==> src/rtl/counter_sched_pkg.sv <==
// counter_sched_pkg: shared FSM state type and terminal-flag selection for counter_sched.
package counter_sched_pkg;
  typedef enum logic [1:0] {IDLE, LOAD, RUN, DONE} state_t;
  // Terminal flag for the job direction: max_count when counting up, zero when counting down.
  function automatic logic term_hit(input logic up, input logic zero, input logic max_count);
    return up ? max_count : zero;
  endfunction
endpackage

==> src/rtl/rr_arbiter.sv <==
// rr_arbiter: combinational round-robin pick of the first set req bit starting at ptr.
// Ports: req (request vector), ptr (search start), enable (gates the pick),
//        gnt (one-hot winner, 0 if none/disabled), idx (encoded winner, 0 if none).
module rr_arbiter #(
  parameter int N = 4,
  parameter int IW = $clog2(N)
) (
  input  logic [N-1:0]  req,
  input  logic [IW-1:0] ptr,
  input  logic          enable,
  output logic [N-1:0]  gnt,
  output logic [IW-1:0] idx
);
  logic          found;
  logic [IW-1:0] p;
  always_comb begin
    gnt = '0;
    idx = '0;
    found = 1'b0;
    p = '0;
    for (int k = 0; k < N; k++) begin
      p = IW'((int'(ptr) + k) % N);
      if (enable && !found && req[p]) begin
        found = 1'b1;
        gnt[p] = 1'b1;
        idx = p;
      end
    end
  end
endmodule

==> src/rtl/counter_sched.sv <==
// counter_sched: round-robin scheduler sharing one up/down counter among NUM_REQ requesters.
// Ports: clk, rst_n (async active-low); req/req_load/req_dir (per-requester job requests);
//        grant/done/busy (to requesters); load_n/data_load/ce/up_down (counter controls);
//        zero/max_count (counter terminal flags).
module counter_sched
  import counter_sched_pkg::*;
#(
  parameter int WIDTH = 4,
  parameter int NUM_REQ = 4
) (
  input  logic                     clk,
  input  logic                     rst_n,
  input  logic [NUM_REQ-1:0]       req,
  input  logic [NUM_REQ*WIDTH-1:0] req_load,
  input  logic [NUM_REQ-1:0]       req_dir,
  output logic [NUM_REQ-1:0]       grant,
  output logic [NUM_REQ-1:0]       done,
  output logic                     busy,
  output logic                     load_n,
  output logic [WIDTH-1:0]         data_load,
  output logic                     ce,
  output logic                     up_down,
  input  logic                     zero,
  input  logic                     max_count
);
  localparam int IW = $clog2(NUM_REQ);
  state_t              state, state_nxt;
  logic [IW-1:0]       ptr, owner, pick_idx, ptr_nxt;
  logic [NUM_REQ-1:0]  pick;
  logic                term, abort;
  rr_arbiter #(.N(NUM_REQ), .IW(IW)) u_arb (
    .req(req),
    .ptr(ptr),
    .enable(state == IDLE),
    .gnt(pick),
    .idx(pick_idx)
  );
  assign term = term_hit(up_down, zero, max_count);
  // Owner withdrawing its request before completion cancels the job without a done pulse.
  assign abort = (state == LOAD || state == RUN) && !req[owner];
  assign ptr_nxt = (owner == IW'(NUM_REQ - 1)) ? '0 : owner + 1'b1;
  always_ff @(posedge clk or negedge rst_n)
    if (!rst_n) state <= IDLE;
    else state <= state_nxt;
  always_comb begin
    state_nxt = (state == IDLE) ? (|req ? LOAD : IDLE) :
                (state == DONE || abort) ? IDLE :
                (state == LOAD) ? RUN :
                (term ? DONE : RUN);
  end
  always_comb begin
    busy = state != IDLE;
    load_n = state != LOAD;
    ce = state == RUN && !term && !abort;
  end
  always_ff @(posedge clk or negedge rst_n) begin
    if (!rst_n) begin
      grant <= '0;
      done <= '0;
      data_load <= '0;
      up_down <= 1'b0;
      ptr <= '0;
      owner <= '0;
    end else begin
      done <= (state == RUN && term && !abort) ? grant : '0;
      if (state == IDLE && |req) begin
        grant <= pick;
        owner <= pick_idx;
        data_load <= req_load[int'(pick_idx)*WIDTH +: WIDTH];
        up_down <= req_dir[pick_idx];
      end else if (state == DONE || abort) begin
        grant <= '0;
        ptr <= ptr_nxt;
      end
    end
  end
endmodule

==> config.mk <==
export PLATFORM = ihp-sg13g2
export DESIGN_NAME = counter_sched
export DESIGN_NICKNAME = d
export VERILOG_FILES = /design/src/rtl/counter_sched_pkg.sv /design/src/rtl/rr_arbiter.sv /design/src/rtl/counter_sched.sv
export SDC_FILE = /design/constraint.sdc
export NUM_CORES = 1
export LEC_CHECK = 0
export BUFFER_PORTS_ARGS = -buffer_cell sg13g2_buf_4
export CAP_MARGIN = 20
export CORE_MARGIN = 24
export CORE_UTILIZATION = 51
export CTS_CLUSTER_DIAMETER = 50
export DETAILED_ROUTE_END_ITERATION = 12
export PLACE_DENSITY = 0.79
export SLEW_MARGIN = 20
export SYNTH_ARGS = -nofsm -noshare
export SYNTH_HDL_FRONTEND = slang
export SYNTH_SLANG_ARGS = --single-unit
==> constraint.sdc <==
create_clock -name clk -period 1.3 [get_ports clk]
set_input_delay 0.26 -clock clk [delete_from_list [all_inputs] [get_ports clk]]
set_output_delay 0.26 -clock clk [all_outputs]
set_load 0.005 [all_outputs]
Yosys cells after proc, flatten, opt, wreduce, memory -nomap -nowiden
Index checks and enable logic that the tools add are counted.
- output and inout port bits: 16
- register bits after elaboration: 19
- input port bits: 28
- word-level logic and storage cells: 102
- order comparisons: 10
- equality and inequality tests: 5
- add/sub/neg operators: 4
- shifts and indexed selects: 1
- bitwise gates (word level): 4
- mux-type cells: 41
- reductions and logical operators: 30
- operators by type and width (cell ; number):
    $mux W4 ; 7
    $lt A2 B3 Y1 const B ; 6
    $logic_and A1 B1 Y1 ; 17
    $mux W1 ; 17
    $shiftx A16 B5 Y4 ; 1
    $mux W2 ; 7
    $bmux W1 S2 ; 6
    $or A4 B4 Y4 ; 3
    $demux W1 S2 ; 4
    $ge A2 B1 Y1 const B ; 4
    $eq A2 B2 Y1 const B ; 3
    $logic_not A1 Y1 ; 6
    $add A2 B1 Y2 const B ; 2
    $add A2 B2 Y2 const B ; 2
    $reduce_bool A2 Y1 ; 2
    $reduce_or A4 Y1 ; 1
    $eq A2 B1 Y1 const B ; 1
    $logic_not A2 Y1 ; 1
    $logic_or A1 B1 Y1 ; 2
    $ne A2 B1 Y1 const B ; 1
    $reduce_and A2 Y1 ; 1
    $not A1 Y1 ; 1

Longest topological paths before layout
Gate-level depths: netlist of run 1.
- depth after elaboration: 18
- gate-level depth with buffers: 8
- depth with buffers taken out: 6

Modules after synthesis
A second synthesis of run 1 with hierarchy kept.
- cell total of the unflattened synthesis: 130
- area, all modules: 2220.8 µm²
- modules (own cells, without submodules) (module ; sequential area each (µm²) ; cells an instance ; times used ; area an instance (µm²)):
    counter_sched ; 930.8 ; 77 ; 1 ; 1710.9
    rr_arbiter ; 0.0 ; 53 ; 1 ; 509.8

Worst setup path before layout of run 1
Ideal clock, no wire load.
- path kind: register -> register
- start: register ptr[0]
- end: register data_load[0]
- setup time: 0.119 ns
- slack: 0.246 ns
- arrival time: 0.935 ns
- stages on the path, launching flop included: 7
- required time: 1.181 ns
- buffers on the path: 1
- clock period less this slack: 1.054 ns
- cells stage by stage: dfrbpq_1 buf_8 nand2_1 and3_1 nor3_2 mux2_1 a21o_1
- longest elaborated chain between the ends: 17
- elaborated cells on any way between the ends: 29
- those cells by class: 3 x add/sub; 1 x shift; 15 x mux; 10 x reduce/logical
- ends and longest elaborated chain (what ; line ; source):
    start: declaration ; counter_sched.sv:28 ; logic [IW-1:0] ptr, owner, pick_idx, ptr_nxt;
    start signal: assignment ; counter_sched.sv:73 ; ptr <= ptr_nxt;
    $bmux W1 S2 ; rr_arbiter.sv:23 ; if (enable && !found && req[p]) begin
    $mux W1 (not written as such) ; rr_arbiter.sv:23 ;
    $logic_and A1 B1 Y1 ; rr_arbiter.sv:23 ;
    $mux W1 ; rr_arbiter.sv:23 ;
    $logic_not A1 Y1 ; rr_arbiter.sv:23 ;
    $logic_and A1 B1 Y1 (2 in series) ; rr_arbiter.sv:23 ;
    $mux W1 ; rr_arbiter.sv:23 ;
    $logic_not A1 Y1 ; rr_arbiter.sv:23 ;
    $logic_and A1 B1 Y1 (2 in series) ; rr_arbiter.sv:23 ;
    $mux W1 ; rr_arbiter.sv:23 ;
    $logic_not A1 Y1 ; rr_arbiter.sv:23 ;
    $logic_and A1 B1 Y1 (2 in series) ; rr_arbiter.sv:23 ;
    $mux W2 (*) ; rr_arbiter.sv:23 ;
    $shiftx A16 B5 Y4 (*) ; counter_sched.sv:69 ; data_load <= req_load[int'(pick_idx)*WIDTH +: WIDTH];
    end signal: assignment ; counter_sched.sv:69 ;
    end: declaration ; counter_sched.sv:20 ; output logic [WIDTH-1:0] data_load,
Every way passes the cells marked *; elsewhere a longest branch is shown, timed or not. The select of a mux whose other input is x is not followed.
A chain may end at the register's enable or synchronous reset.

Worst setup path after layout of run 1
- start: register owner[0]
- end: output ce
- longest elaborated chain between the ends: 6
- ends and longest elaborated chain (what ; line ; source):
    start: declaration ; counter_sched.sv:28 ;
    start signal: assignment ; counter_sched.sv:68 ; owner <= pick_idx;
    $bmux W1 S2 ; counter_sched.sv:40 ; assign abort = (state == LOAD || state == RUN) && !req[owner];
    $mux W1 (not written as such) ; counter_sched.sv:40 ;
    $logic_not A1 Y1 ; counter_sched.sv:40 ;
    $logic_and A1 B1 Y1 ; counter_sched.sv:40 ;
    $logic_not A1 Y1 ; counter_sched.sv:54 ; ce = state == RUN && !term && !abort;
    $logic_and A1 B1 Y1 ; counter_sched.sv:54 ;
    end: declaration ; counter_sched.sv:21 ; output logic ce,
No other way between the ends. The select of a mux whose other input is x is not followed.

==> results of run 1 <==
-- worst reg2reg max path: cells and delay by family (launching register included) --
family          cells  stage delay (ns)
compound gates      4             0.45
buf+inv             2             0.25
flops               1             0.22
simple gates        2             0.16
-- sequential cells by signal, summed over array words and instances (netlist names) --
name	count
ptr	2
data_load	4
up_down	1
state	2
grant	4
owner	2
done	4
-- stage by stage --
step           worst slack (ns)  power (mW)
2_1_floorplan            0.2461       1.945
3_3_place_gp            0.06123       2.335
3_5_place_dp            0.01576       2.389
4_1_cts                 0.02643       2.586
5_1_grt              -0.0007788       2.782
6_report                0.08479       2.612
-- what timing repair did --
| item | 4_1_cts | 5_1_grt |
|---|---|---|
| resized for setup | 0 | 3 |
| setup endpoints to repair | 0 | 6 |
| setup buffers | 0 | 4 |
| endpoints found under the hold margin | 0 | 0 |
-- cells in the final DEF, fill, tap and decap left out --
master,n
sg13g2_and3_1,1
sg13g2_nand2b_1,9
sg13g2_nand3_1,5
sg13g2_nor3_1,1
sg13g2_or2_1,1
sg13g2_or4_1,1
sg13g2_nand4_1,2
sg13g2_buf_2,6
sg13g2_nand2_1,17
sg13g2_nor3_2,3
sg13g2_nand3b_1,1
sg13g2_buf_4,43
sg13g2_a22oi_1,12
sg13g2_nand2_2,1
sg13g2_nor2b_1,2
sg13g2_and2_1,4
sg13g2_mux2_1,6
sg13g2_nor2_1,8
sg13g2_dfrbpq_2,2
sg13g2_xor2_1,1
sg13g2_buf_1,14
sg13g2_xnor2_1,1
sg13g2_o21ai_1,11
sg13g2_a21oi_1,9
sg13g2_buf_8,1
sg13g2_a21o_1,6
sg13g2_dfrbpq_1,17
sg13g2_nor2_2,2
sg13g2_inv_1,7
sg13g2_mux4_1,1
-- cells by family (layout without fill, tap and decap cells) --
group	count (synthesis)	count (layout)	synth area share, %
and+or+nand+nor	58	58	24.66
AOI/OAI and AO/OA	38	38	18.24
DFF	19	19	43.78
buffers and inverters	11	71	5.035
muxes	7	7	6.913
xor gates and xnor gates	2	2	1.365
-- where the power goes --
part	internal (mW)	switching, mW
logic	0.627	0.549
clock network	0.0788	0.123
registers	1.10	0.134
total	1.81	0.807
-- area by class of cell --
cell class | count | area (sq um)
multi-input cells | 105 | 1089
fillers | 189 | 1025
flip-flops and latches | 19 | 934.4
repair buffers | 59 | 758.4
clock buffers | 5 | 45.36
inverters | 6 | 32.66
clock inverters | 1 | 5.443
-- how the worst min path moves through the flow --
stage | to | from
global route | state[0] | rst_n
detailed placement | done[3] | grant[3]
finish | state[0] | rst_n
CTS | state[0] | rst_n
floorplan | done[0] | grant[0]
global placement | done[3] | grant[3]
-- layer usage --
metal / vias up / global-route usage [%]
Metal1: 612 / -
Metal2: 504 / 15.67
Metal3: 52 / 8.172
Metal4: 0 / 0
Metal5: - / 0
==> reports/qor.log, run 1 <==
qor: run_status.run_status complete, no violations
qor: min_path.worst_hold_path_type input port to async pin
qor: cts.cts-htree-levels 2
qor: sta.finalCriticalPeriod 1.215 ns
qor: setup_path.timing.rr.end data_load[3]
qor: floorplanning.floorplan.die_area 12670 sq um
qor: setup_path.crit_path_start owner[0]
qor: setup_path.reg2reg_depth 8
qor: synthesis.synthesis.nets 163
qor: cts.cts_sinks 19
qor: routing.drtPass1Iterations 4
qor: routing.route.antenna.remaining_nets 0
qor: setup_path.worstPathBufferInverterCount 1
qor: setup_path.cp_slowest_cell sg13g2_mux4_1
qor: synthesis.synthesis.instances 135
qor: sta.setup_viol 0
qor: placed_design.place_congestion 0.5116
qor: placed_design.detailed_place_hpwl 4.219 mm
qor: sta.worst-slew-pin-transition 0.2700 ns
qor: sta.fmax 0.8229 GHz
qor: sta.drv_slew 0
qor: setup_path.path_max_fanout 4
qor: setup_path.worst_path_dominant_cell_family multiplexers
qor: sta.hold_violations 0
qor: cts.cts_hold_buffers 0
qor: setup_path.cp_slowest_stage_delay 0.25 ns
qor: global_routing.maximum_number_of_pins_on_one_net_before_global_route_repair 9
qor: setup_path.worstPathRequired 1.04 ns
qor: setup_path.critPathLaunchType register
qor: setup_path.r2r-start ptr[1]
qor: sta.final.setup_skew 0.01130 ns
qor: synthesis.ys_top_cells_by_area sg13g2_dfrbpq_1 (44%), sg13g2_a22oi_1 (6.1%), sg13g2_nand2_1 (5.8%)
qor: synthesis.post_synth_instance_area 2126 sq um
qor: cts.worst_skew_pair.late_latency 0.19 ns
qor: routing.detail_route.vias_per_cell 5.990
qor: floorplanning.core_box_area 3890 sq um
qor: synthesis.syn_avg_cell_area 15.75 sq um
qor: routing.highest-signal-layer Metal4
qor: sta.layout_worst_path_cycle_share 93.48%
qor: synthesis.synthDistinctLibCells 27
qor: cts.worst_setup_hold_path_clk_slew 0.06 ns
qor: global_routing.grt_use_total 5.732%
qor: cts.clock_path_buffers 2
qor: power_and_ir_drop.ir_drop 16300 uV
qor: floorplanning.die_h 112.6 um
qor: floorplanning.rows 16
qor: floorplanning.initial_core_util 54.66%
qor: synthesis.ys.warnings.count 1
qor: cells_and_area.insertedDiodeCount 0
qor: routing.drt-initial-drc-count 136
qor: setup_path.worst_setup_path_end_kind output pin
qor: sta.final.hold.worst_slack 0.2617 ns
qor: routing.metal3RoutedLength 2.022 mm
qor: power_and_ir_drop.total_leakage_power 84.61 nW
qor: sta.slew_headroom 89.23%
qor: floorplanning.tap_cells 0
qor: cells_and_area.area_growth 34.73%
qor: global_routing.global_route.overflow_total 0
qor: synthesis.yosys_top_cell_area_share 43.78%
qor: synthesis.ys_top_cells_by_count sg13g2_dfrbpq_1 (19), sg13g2_nand2_1 (17), sg13g2_a22oi_1 (12)
qor: setup_path.crit_end ce
qor: setup_path.critical_path.cell_chain mux4_1 > nand3b_1 > nor2_1 > buf_4
qor: setup_path.cp.depth 4
qor: cells_and_area.design.final.nets 224
qor: sta.pins_over_their_fanout_limit 0
qor: setup_path.timing_worst_setup_path_type register to output pin
qor: cts.cts_root_cell sg13g2_buf_2
qor: cts.cts_tree done
qor: synthesis.netlist.top_cell.by_area sg13g2_dfrbpq_1
qor: routing.avgRoutedWirePerCell 25.81 um
qor: global_routing.antenna_violations_before_repair 0
qor: synthesis.synth_sequential_area_ratio 43.78%
qor: placed_design.buffer_ports.inserted 43
qor: sta.setup_total_negative_slack 0 ns
qor: placed_design.numPlacedInstances 185
qor: synthesis.ys_seq_elements 19
qor: synthesis.synth_flop_cell sg13g2_dfrbpq_1
qor: cells_and_area.finish.cell_count_without_fillers 195
qor: routing.detailroute.via_count 1168
qor: setup_path.r2r_slack 0.10 ns
qor: routing.wl 5.032 mm
qor: power_and_ir_drop.power_density 911.9 nW/um^2
qor: setup_path.critical_path_arrival 0.96 ns
qor: routing.drc 0
qor: cells_and_area.summed_area_of_non_filler_cells_in_the_final_layout 2865 sq um
qor: routing.wl_metal2 2.804 mm
qor: placed_design.dpl-instance-area 2780 sq um
qor: cts.numCtsBuffers 5
qor: floorplanning.die_width 112.6 um
qor: floorplanning.ios 44
qor: cells_and_area.post_route_cells_drive_above_1_share 29.74%
qor: global_routing.number_of_global_route_vias_before_repair 1146
qor: synthesis.yosys.cell_count.top_type sg13g2_dfrbpq_1
qor: flow_run.max_cap_viol_count 0
qor: routing.metal4RoutedLength 206 um
qor: cells_and_area.utilization_after_layout 73.65%
qor: global_routing.first_pass_grt_wire_length 7.826 mm
Note: power is estimated with default switching activity, not from simulation.
==> inputs of run 2 (changes only) <==
- BUFFER_PORTS_ARGS: -buffer_cell sg13g2_buf_4 -> -buffer_cell sg13g2_buf_2
- RECOVER_POWER: not set -> 25
==> reports/qor.log, run 2 (synthesis gave the netlist of run 1 again) <==
qor: setup_path.cp.depth 6 [was 4]
qor: power_and_ir_drop.cellInternalPower 1.726 mW [was 1.806 mW]
qor: setup_path.critical_path.most_common_cell sg13g2_buf_2
qor: routing.drtPass1Iterations 4 [unchanged]
qor: power_and_ir_drop.ir_drop 9745 uV [was 16300 uV]
qor: routing.wl_metal2 2.752 mm [was 2.804 mm]
qor: placed_design.detailed_place_hpwl 4.121 mm [was 4.219 mm]
qor: sta.slew_headroom 90.03% [was 89.23%]
qor: sta.final.setup_skew 0.01102 ns [was 0.01130 ns]
qor: sta.setup_viol 0 [unchanged]
qor: setup_path.r2r-start ptr[0] [was ptr[1]]
qor: setup_path.worstPathBufferInverterCount 3 [was 1]
qor: cells_and_area.finish.cell_count_without_fillers 195 [unchanged]
qor: cts.clock_path_buffers 2 [unchanged]
qor: global_routing.number_of_global_route_vias_before_repair 1162 [was 1146]
qor: cells_and_area.design.final.nets 224 [unchanged]
qor: sta.finalCriticalPeriod 1.202 ns [was 1.215 ns]
qor: setup_path.timing.rr.end up_down [was data_load[3]]
qor: setup_path.reg2reg_depth 7 [was 8]
qor: min_path.hold_depth 1
qor: setup_path.worst_setup_path_end_kind output pin [unchanged]
qor: cts.cts-htree-levels 2 [unchanged]
qor: cts.cts_tree done [unchanged]
qor: run_status.run_status complete, no violations [unchanged]
qor: setup_path.critical_path_arrival 0.94 ns [was 0.96 ns]
qor: routing.drt-initial-drc-count 49 [was 136]
qor: sta.pins_over_their_fanout_limit 0 [unchanged]
qor: setup_path.worst_path_dominant_cell_family buffers and inverters [was multiplexers]
qor: cts.cts_sinks 19 [unchanged]
qor: setup_path.crit_end ce [unchanged]
qor: floorplanning.die_width 112.6 um [unchanged]
qor: setup_path.crit_path_start req[3] [was owner[0]]
qor: sta.layout_worst_path_cycle_share 92.43% [was 93.48%]
qor: floorplanning.initial_core_util 54.66% [unchanged]
qor: routing.wl 4.981 mm [was 5.032 mm]
qor: cts.cts_root_cell sg13g2_buf_2 [unchanged]
qor: floorplanning.die_h 112.6 um [unchanged]
qor: cells_and_area.reg_top3 data_load x4, done x4, grant x4 [unchanged]
qor: cts.worst_skew_pair.late_latency 0.19 ns [about the same]
qor: sta.worst-slew-pin-transition 0.2501 ns [was 0.2700 ns]
qor: power_and_ir_drop.netSwitchingPower 797.8 uW [was 806.8 uW]
qor: global_routing.antenna_violations_before_repair 0 [unchanged]
qor: sta.setup_slack 0.09844 ns [was 0.08479 ns]
qor: cells_and_area.insertedDiodeCount 0 [unchanged]
qor: floorplanning.ios 44 [unchanged]
qor: cells_and_area.final_cell_mix sg13g2_buf_2 (48), sg13g2_dfrbpq_1 (17), sg13g2_nand2_1 (16), sg13g2_buf_1 (15), sg13g2_a22oi_1 (12) [was sg13g2_buf_4 (43), sg13g2_nand2_1 (17), sg13g2_dfrbpq_1 (17), sg13g2_buf_1 (14), sg13g2_a22oi_1 (12)]
qor: setup_path.critical_path.cell_chain buf_2 > buf_1 > mux4_1 > nand3b_1 > nor2_1 > buf_2 [was mux4_1 > nand3b_1 > nor2_1 > buf_4]
qor: routing.metal3RoutedLength 2.115 mm [was 2.022 mm]
qor: placed_design.place_congestion 0.5272 [was 0.5116]
qor: global_routing.grt_use_total 5.526% [was 5.732%]
qor: routing.detailroute.via_count 1155 [was 1168]
qor: global_routing.maximum_number_of_pins_on_one_net_before_global_route_repair 9 [unchanged]
qor: routing.drc 0 [unchanged]
qor: setup_path.cp_slowest_stage_delay 0.21 ns [was 0.25 ns]
qor: setup_path.worstPathRequired 1.04 ns [about the same]
qor: power_and_ir_drop.sw_frac_of_total 31.61% [was 30.88%]
qor: cells_and_area.summed_area_of_non_filler_cells_in_the_final_layout 2633 sq um [was 2865 sq um]
qor: sta.hold_violations 0 [unchanged]
qor: sta.drv_slew 0 [unchanged]
qor: min_path.hold_path.startpoint grant[0]
qor: power_and_ir_drop.share_comb_of_total_power 43.1% [was 45.0%]
qor: cells_and_area.area_growth 23.81% [was 34.73%]
qor: global_routing.global_route.overflow_total 0 [unchanged]
qor: routing.route.antenna.remaining_nets 0 [unchanged]
qor: setup_path.r2r_slack 0.11 ns [was 0.10 ns]
qor: floorplanning.rows 16 [unchanged]
qor: sta.fmax 0.8323 GHz [was 0.8229 GHz]
qor: floorplanning.core_box_area 3890 sq um [unchanged]
qor: floorplanning.floorplan.die_area 12670 sq um [unchanged]
qor: routing.metal4RoutedLength 113 um [was 206 um]
qor: cts.worst_setup_hold_path_clk_slew 0.05 ns [was 0.06 ns]
qor: flow_run.max_cap_viol_count 0 [unchanged]
qor: setup_path.critPathLaunchType input port [was register]
qor: setup_path.timing_worst_setup_path_type input port to output pin [was register to output pin]
qor: setup_path.cp_slowest_cell sg13g2_mux4_1 [unchanged]
qor: setup_path.path_max_fanout 7 [was 4]
qor: cells_and_area.post_route_cells_drive_above_1_share 29.74% [unchanged]
qor: min_path.worst_hold_path_type register to register [was input port to async pin]
qor: placed_design.buffer_ports.inserted 43 [unchanged]
qor: global_routing.first_pass_grt_wire_length 7.488 mm [was 7.826 mm]
qor: routing.detail_route.vias_per_cell 5.923 [was 5.990]
qor: cts.numCtsBuffers 5 [unchanged]
qor: placed_design.pre_cts_slack -0.01920 ns [was 0.01576 ns]
qor: power_and_ir_drop.total_leakage_power 92.76 nW [was 84.61 nW]
qor: placed_design.numPlacedInstances 183 [was 185]
qor: cts.cts_hold_buffers 0 [unchanged]
qor: placed_design.dpl-instance-area 2531 sq um [was 2780 sq um]
qor: sta.rsz0062_at_grt false
qor: routing.avgRoutedWirePerCell 25.54 um [was 25.81 um]
qor: routing.highest-signal-layer Metal4 [unchanged]
qor: power_and_ir_drop.pwr-share-seq 49.0% [was 47.2%]
qor: power_and_ir_drop.p_clk_share 7.9% [was 7.7%]
qor: cells_and_area.mostFrequentLayoutCell sg13g2_buf_2 [was sg13g2_buf_4]
qor: power_and_ir_drop.fin_total_pwr 2.524 mW [was 2.612 mW]
qor: sta.final.hold.worst_slack 0.2918 ns [was 0.2617 ns]
qor: power_and_ir_drop.power_density 958.5 nW/um^2 [was 911.9 nW/um^2]
qor: floorplanning.tap_cells 0 [unchanged]
## run 2: cell types whose count changed in the layout (fill, tap and decap cells not counted)
cell            previous run  this run
sg13g2_buf_4              43         0
sg13g2_nand2_1            17        16
sg13g2_buf_1              14        15
sg13g2_nand2_2             1         2
sg13g2_buf_2               6        48
## run 2: worst register-to-register path, stage delays in order, from the launching register on
cell and delay [ns]:
sg13g2_dfrbpq_1 0.22, sg13g2_buf_1 0.16, sg13g2_nor2_1 0.09, sg13g2_nand4_1 0.12
sg13g2_a22oi_1 0.17, sg13g2_nor2_2 0.12, sg13g2_a22oi_1 0.11, sg13g2_a21o_1 0.09
## run 2: layout make-up
type	instances	area, sq um
fill	203	1257
multi-input combinational	105	1092
sequential	19	934.4
timing repair buffer	59	522.5
clock buffer	5	45.36
inverter	6	32.66
clock inverter	1	5.443
## run 2: per-layer routing
metal   track usage [%]  vias to the layer above
Metal2            14.91                      514
Metal5                0                        -
Metal1                -                      611
Metal4                0                        0
Metal3            8.028                       30
## run 2: how the worst min path moves through the flow
| stage | to | slack, ns |
|---|---|---|
| 2_1_floorplan | done[0] | 0.27 |
| 3_3_place_gp | done[0] | 0.28 |
| 3_5_place_dp | done[1] | 0.28 |
| 4_1_cts | data_load[2] | 0.26 |
| 5_1_grt | data_load[2] | 0.29 |
| 6_report | done[0] | 0.29 |
## run 2: timing repair
action / 4_1_cts / 5_1_grt
endpoints found under the setup margin: 0 / 6
resized for setup: 0 / 4
setup buffers: 0 / 6
## run 2: metrics by stage
stage	util (%)	TNS, ns
6_report	67.68	0
5_1_grt	67.68	0
4_1_cts	66.37	0
3_5_place_dp	65.07	-0.04604
3_3_place_gp	65.07	0
2_1_floorplan	-	0
## run 2: power by group through the flow
stage / clock network, mW / logic, mW / registers, mW
floorplan: 0 / 0.741 / 1.20
global placement: 0 / 0.993 / 1.23
detailed placement: 0 / 1.04 / 1.24
CTS: 0.206 / 1.04 / 1.23
global route: 0.231 / 1.20 / 1.26
finish: 0.200 / 1.09 / 1.24
==> inputs of run 3 (changes only) <==
- GPL_TIMING_DRIVEN: not set -> 0
==> reports/qor.log, run 3 (synthesis gave the netlist of run 1 again) <==
qor: setup_path.critPathLaunchType input port [unchanged]
qor: global_routing.number_of_global_route_vias_before_repair 1242 [was 1162]
qor: floorplanning.ios 44 [unchanged]
qor: cts.cts_tree done [unchanged]
qor: cells_and_area.post_route_cells_drive_above_1_share 33.96% [was 29.74%]
qor: floorplanning.initial_core_util 54.66% [unchanged]
qor: sta.slew_headroom 90.65% [was 90.03%]
qor: sta.layout_worst_path_cycle_share 97.45% [was 92.43%]
qor: setup_path.r2r-start ptr[1] [was ptr[0]]
qor: power_and_ir_drop.ir_drop 8076 uV [was 9745 uV]
qor: sta.setup_total_negative_slack 0 ns [unchanged]
qor: placed_design.place_congestion 0.5250 [was 0.5272]
qor: min_path.worst_hold_path_type register to register [unchanged]
qor: sta.drv_slew 0 [unchanged]
qor: sta.finalCriticalPeriod 1.267 ns [was 1.202 ns]
qor: cts.cts_sinks 19 [unchanged]
qor: routing.detail_route.vias_per_cell 6.123 [was 5.923]
qor: cells_and_area.design.final.nets 241 [was 224]
qor: routing.drt-initial-drc-count 126 [was 49]
qor: setup_path.critical_path.most_common_cell sg13g2_buf_2 [unchanged]
qor: routing.drc 0 [unchanged]
qor: global_routing.grt_use_total 5.987% [was 5.526%]
qor: sta.final.setup_skew 0.01281 ns [was 0.01102 ns]
qor: routing.detailroute.via_count 1298 [was 1155]
qor: global_routing.busiest_layer Metal2 [unchanged]
qor: global_routing.global_route.overflow_total 0 [unchanged]
qor: cts.worst_setup_hold_path_clk_slew 0.05 ns [about the same]
qor: setup_path.critical_path.cell_chain buf_2 > buf_2 > buf_4 > mux4_1 > nand3b_1 > nor2_1 > buf_2 [was buf_2 > buf_1 > mux4_1 > nand3b_1 > nor2_1 > buf_2]
qor: setup_path.worstPathRequired 1.04 ns [about the same]
qor: cts.clock_path_buffers 2 [unchanged]
qor: floorplanning.die_width 112.6 um [unchanged]
qor: power_and_ir_drop.fin_total_pwr 2.842 mW [was 2.524 mW]
qor: setup_path.r2r_slack 0.03 ns [was 0.11 ns]
qor: setup_path.worst_setup_path_end_kind output pin [unchanged]
qor: run_status.run_status complete, no violations [unchanged]
qor: floorplanning.floorplan.die_area 12670 sq um [unchanged]
qor: global_routing.use_metal3 8.576% [was 8.028%]
qor: power_and_ir_drop.power_density 983.7 nW/um^2 [was 958.5 nW/um^2]
qor: global_routing.global_route.usage.metal4 0% [unchanged]
qor: sta.worst-slew-pin-transition 0.2343 ns [was 0.2501 ns]
qor: setup_path.critical_path_arrival 1.01 ns [was 0.94 ns]
qor: setup_path.crit_end ce [unchanged]
qor: setup_path.reg2reg_depth 8 [was 7]
qor: routing.avgRoutedWirePerCell 26.83 um [was 25.54 um]
qor: cts.worst_skew_pair.late_latency 0.19 ns [about the same]
qor: setup_path.timing.rr.end data_load[0] [was up_down]
qor: setup_path.cp_slowest_cell sg13g2_mux4_1 [unchanged]
qor: global_routing.first_pass_grt_wire_length 8.272 mm [was 7.488 mm]
qor: global_routing.gr-usage-metal2 16.32% [was 14.91%]
qor: sta.fmax 0.7894 GHz [was 0.8323 GHz]
qor: placed_design.buffer_ports.inserted 43 [unchanged]
qor: cells_and_area.reg_top3 data_load x4, done x4, grant x4 [unchanged]
qor: global_routing.antenna_violations_before_repair 0 [unchanged]
qor: placed_design.pre_cts_slack -0.1972 ns [was -0.01920 ns]
qor: sta.hold_violations 0 [unchanged]
qor: cts.numCtsBuffers 5 [unchanged]
qor: setup_path.path_max_fanout 8 [was 7]
qor: cells_and_area.utilization_after_layout 74.25% [was 67.68%]
qor: floorplanning.tap_cells 0 [unchanged]
qor: routing.metal4RoutedLength 378 um [was 113 um]
qor: sta.pins_over_their_fanout_limit 0 [unchanged]
qor: floorplanning.rows 16 [unchanged]
qor: floorplanning.die_h 112.6 um [unchanged]
qor: routing.drtPass1Iterations 5 [was 4]
qor: global_routing.maximum_number_of_pins_on_one_net_before_global_route_repair 9 [unchanged]
qor: setup_path.timing_worst_setup_path_type input port to output pin [unchanged]
qor: cts.cts_root_cell sg13g2_buf_2 [unchanged]
qor: routing.wl 5.688 mm [was 4.981 mm]
qor: flow_run.max_cap_viol_count 0 [unchanged]
qor: sta.setup_viol 0 [unchanged]
qor: routing.wl_metal2 2.982 mm [was 2.752 mm]
qor: cells_and_area.mostFrequentLayoutCell sg13g2_buf_2 [unchanged]
qor: power_and_ir_drop.total_leakage_power 83.54 nW [was 92.76 nW]
qor: cells_and_area.insertedDiodeCount 0 [unchanged]
qor: placed_design.detailed_place_hpwl 4.188 mm [was 4.121 mm]
qor: cells_and_area.final_cell_mix sg13g2_buf_2 (51), sg13g2_buf_1 (21), sg13g2_nand2_1 (16), sg13g2_dfrbpq_1 (15), sg13g2_a22oi_1 (12) [was sg13g2_buf_2 (48), sg13g2_dfrbpq_1 (17), sg13g2_nand2_1 (16), sg13g2_buf_1 (15), sg13g2_a22oi_1 (12)]
qor: routing.route.antenna.remaining_nets 0 [unchanged]
qor: floorplanning.core_box_area 3890 sq um [unchanged]
qor: cts.cts-htree-levels 2 [unchanged]
qor: sta.setup_slack 0.03320 ns [was 0.09844 ns]
qor: setup_path.cp_slowest_stage_delay 0.20 ns [was 0.21 ns]
qor: cells_and_area.area_growth 35.84% [was 23.81%]
qor: setup_path.crit_path_start req[3] [unchanged]
qor: routing.metal3RoutedLength 2.327 mm [was 2.115 mm]
qor: sta.rsz0062_at_grt true [was false]
==> run 3: cell types whose count changed in the layout (fill, tap and decap cells not counted), moves of 2 or more <==
cell | before | now
sg13g2_buf_2 | 48 | 51
sg13g2_buf_8 | 1 | 4
sg13g2_dfrbpq_1 | 17 | 15
sg13g2_dfrbpq_2 | 2 | 4
sg13g2_buf_4 | 0 | 4
sg13g2_buf_1 | 15 | 21
==> run 3: layout make-up <==
type | instances | area, sq um
plain buffers | 5 | 74.39
clock buffers | 5 | 45.36
clock inverters | 1 | 5.443
fillers | 179 | 1002
inverters | 6 | 32.66
multi-input cells | 105 | 1100
flip-flops and latches | 19 | 938.0
repair buffers | 71 | 693.1
==> run 3: worst max-delay path, delay by kind of cell <==
family	cells	cell delay [ns]
buffers and inverters	4	0.34
muxes	1	0.20
and+or+nand+nor	2	0.20
==> run 3: repair_timing <==
item / in CTS / in global routing
setup buffers: 7 / 12
pin swaps: 3 / 10
hold buffers: 0 / 0
gates resized for setup: 9 / 12
setup endpoints to repair: 6 / 6
==> run 3: through the flow <==
step                      instance area [sq um]  instances  hold WS [ns]
after floorplan                            2126        135        0.2730
after CTS                                  2702        200        0.2977
after global routing                       2889        212        0.3005
after detailed placement                   2582        187        0.2759
after global placement                     2517        178        0.2747
final                                      2889        212        0.2916
==> run 3: worst min path at each step <==
stage                    to        start  cells past startpoint
2_1_floorplan       done[0]     grant[0]                      1
3_3_place_gp        done[1]     grant[1]                      1
3_5_place_dp        done[0]     grant[0]                      1
4_1_cts             done[0]     grant[0]                      1
5_1_grt        data_load[1]  req_load[9]                      4
6_report            done[0]     grant[0]                      1
==> run 3: layer usage <==
layer / vias to the layer above / share of wire (%)
Metal4: 0 / 6.6
Metal5: - / 0
Metal2: 586 / 52
Metal3: 67 / 41
Metal1: 645 / -
==> run 3: power by group <==
| part | total, mW | internal (mW) | switching [mW] |
|---|---|---|---|
| sequential | 1.23 | 1.10 | 0.121 |
| clock | 0.202 | 0.0789 | 0.123 |
| combinational | 1.41 | 0.759 | 0.655 |
| total | 2.84 | 1.94 | 0.899 |
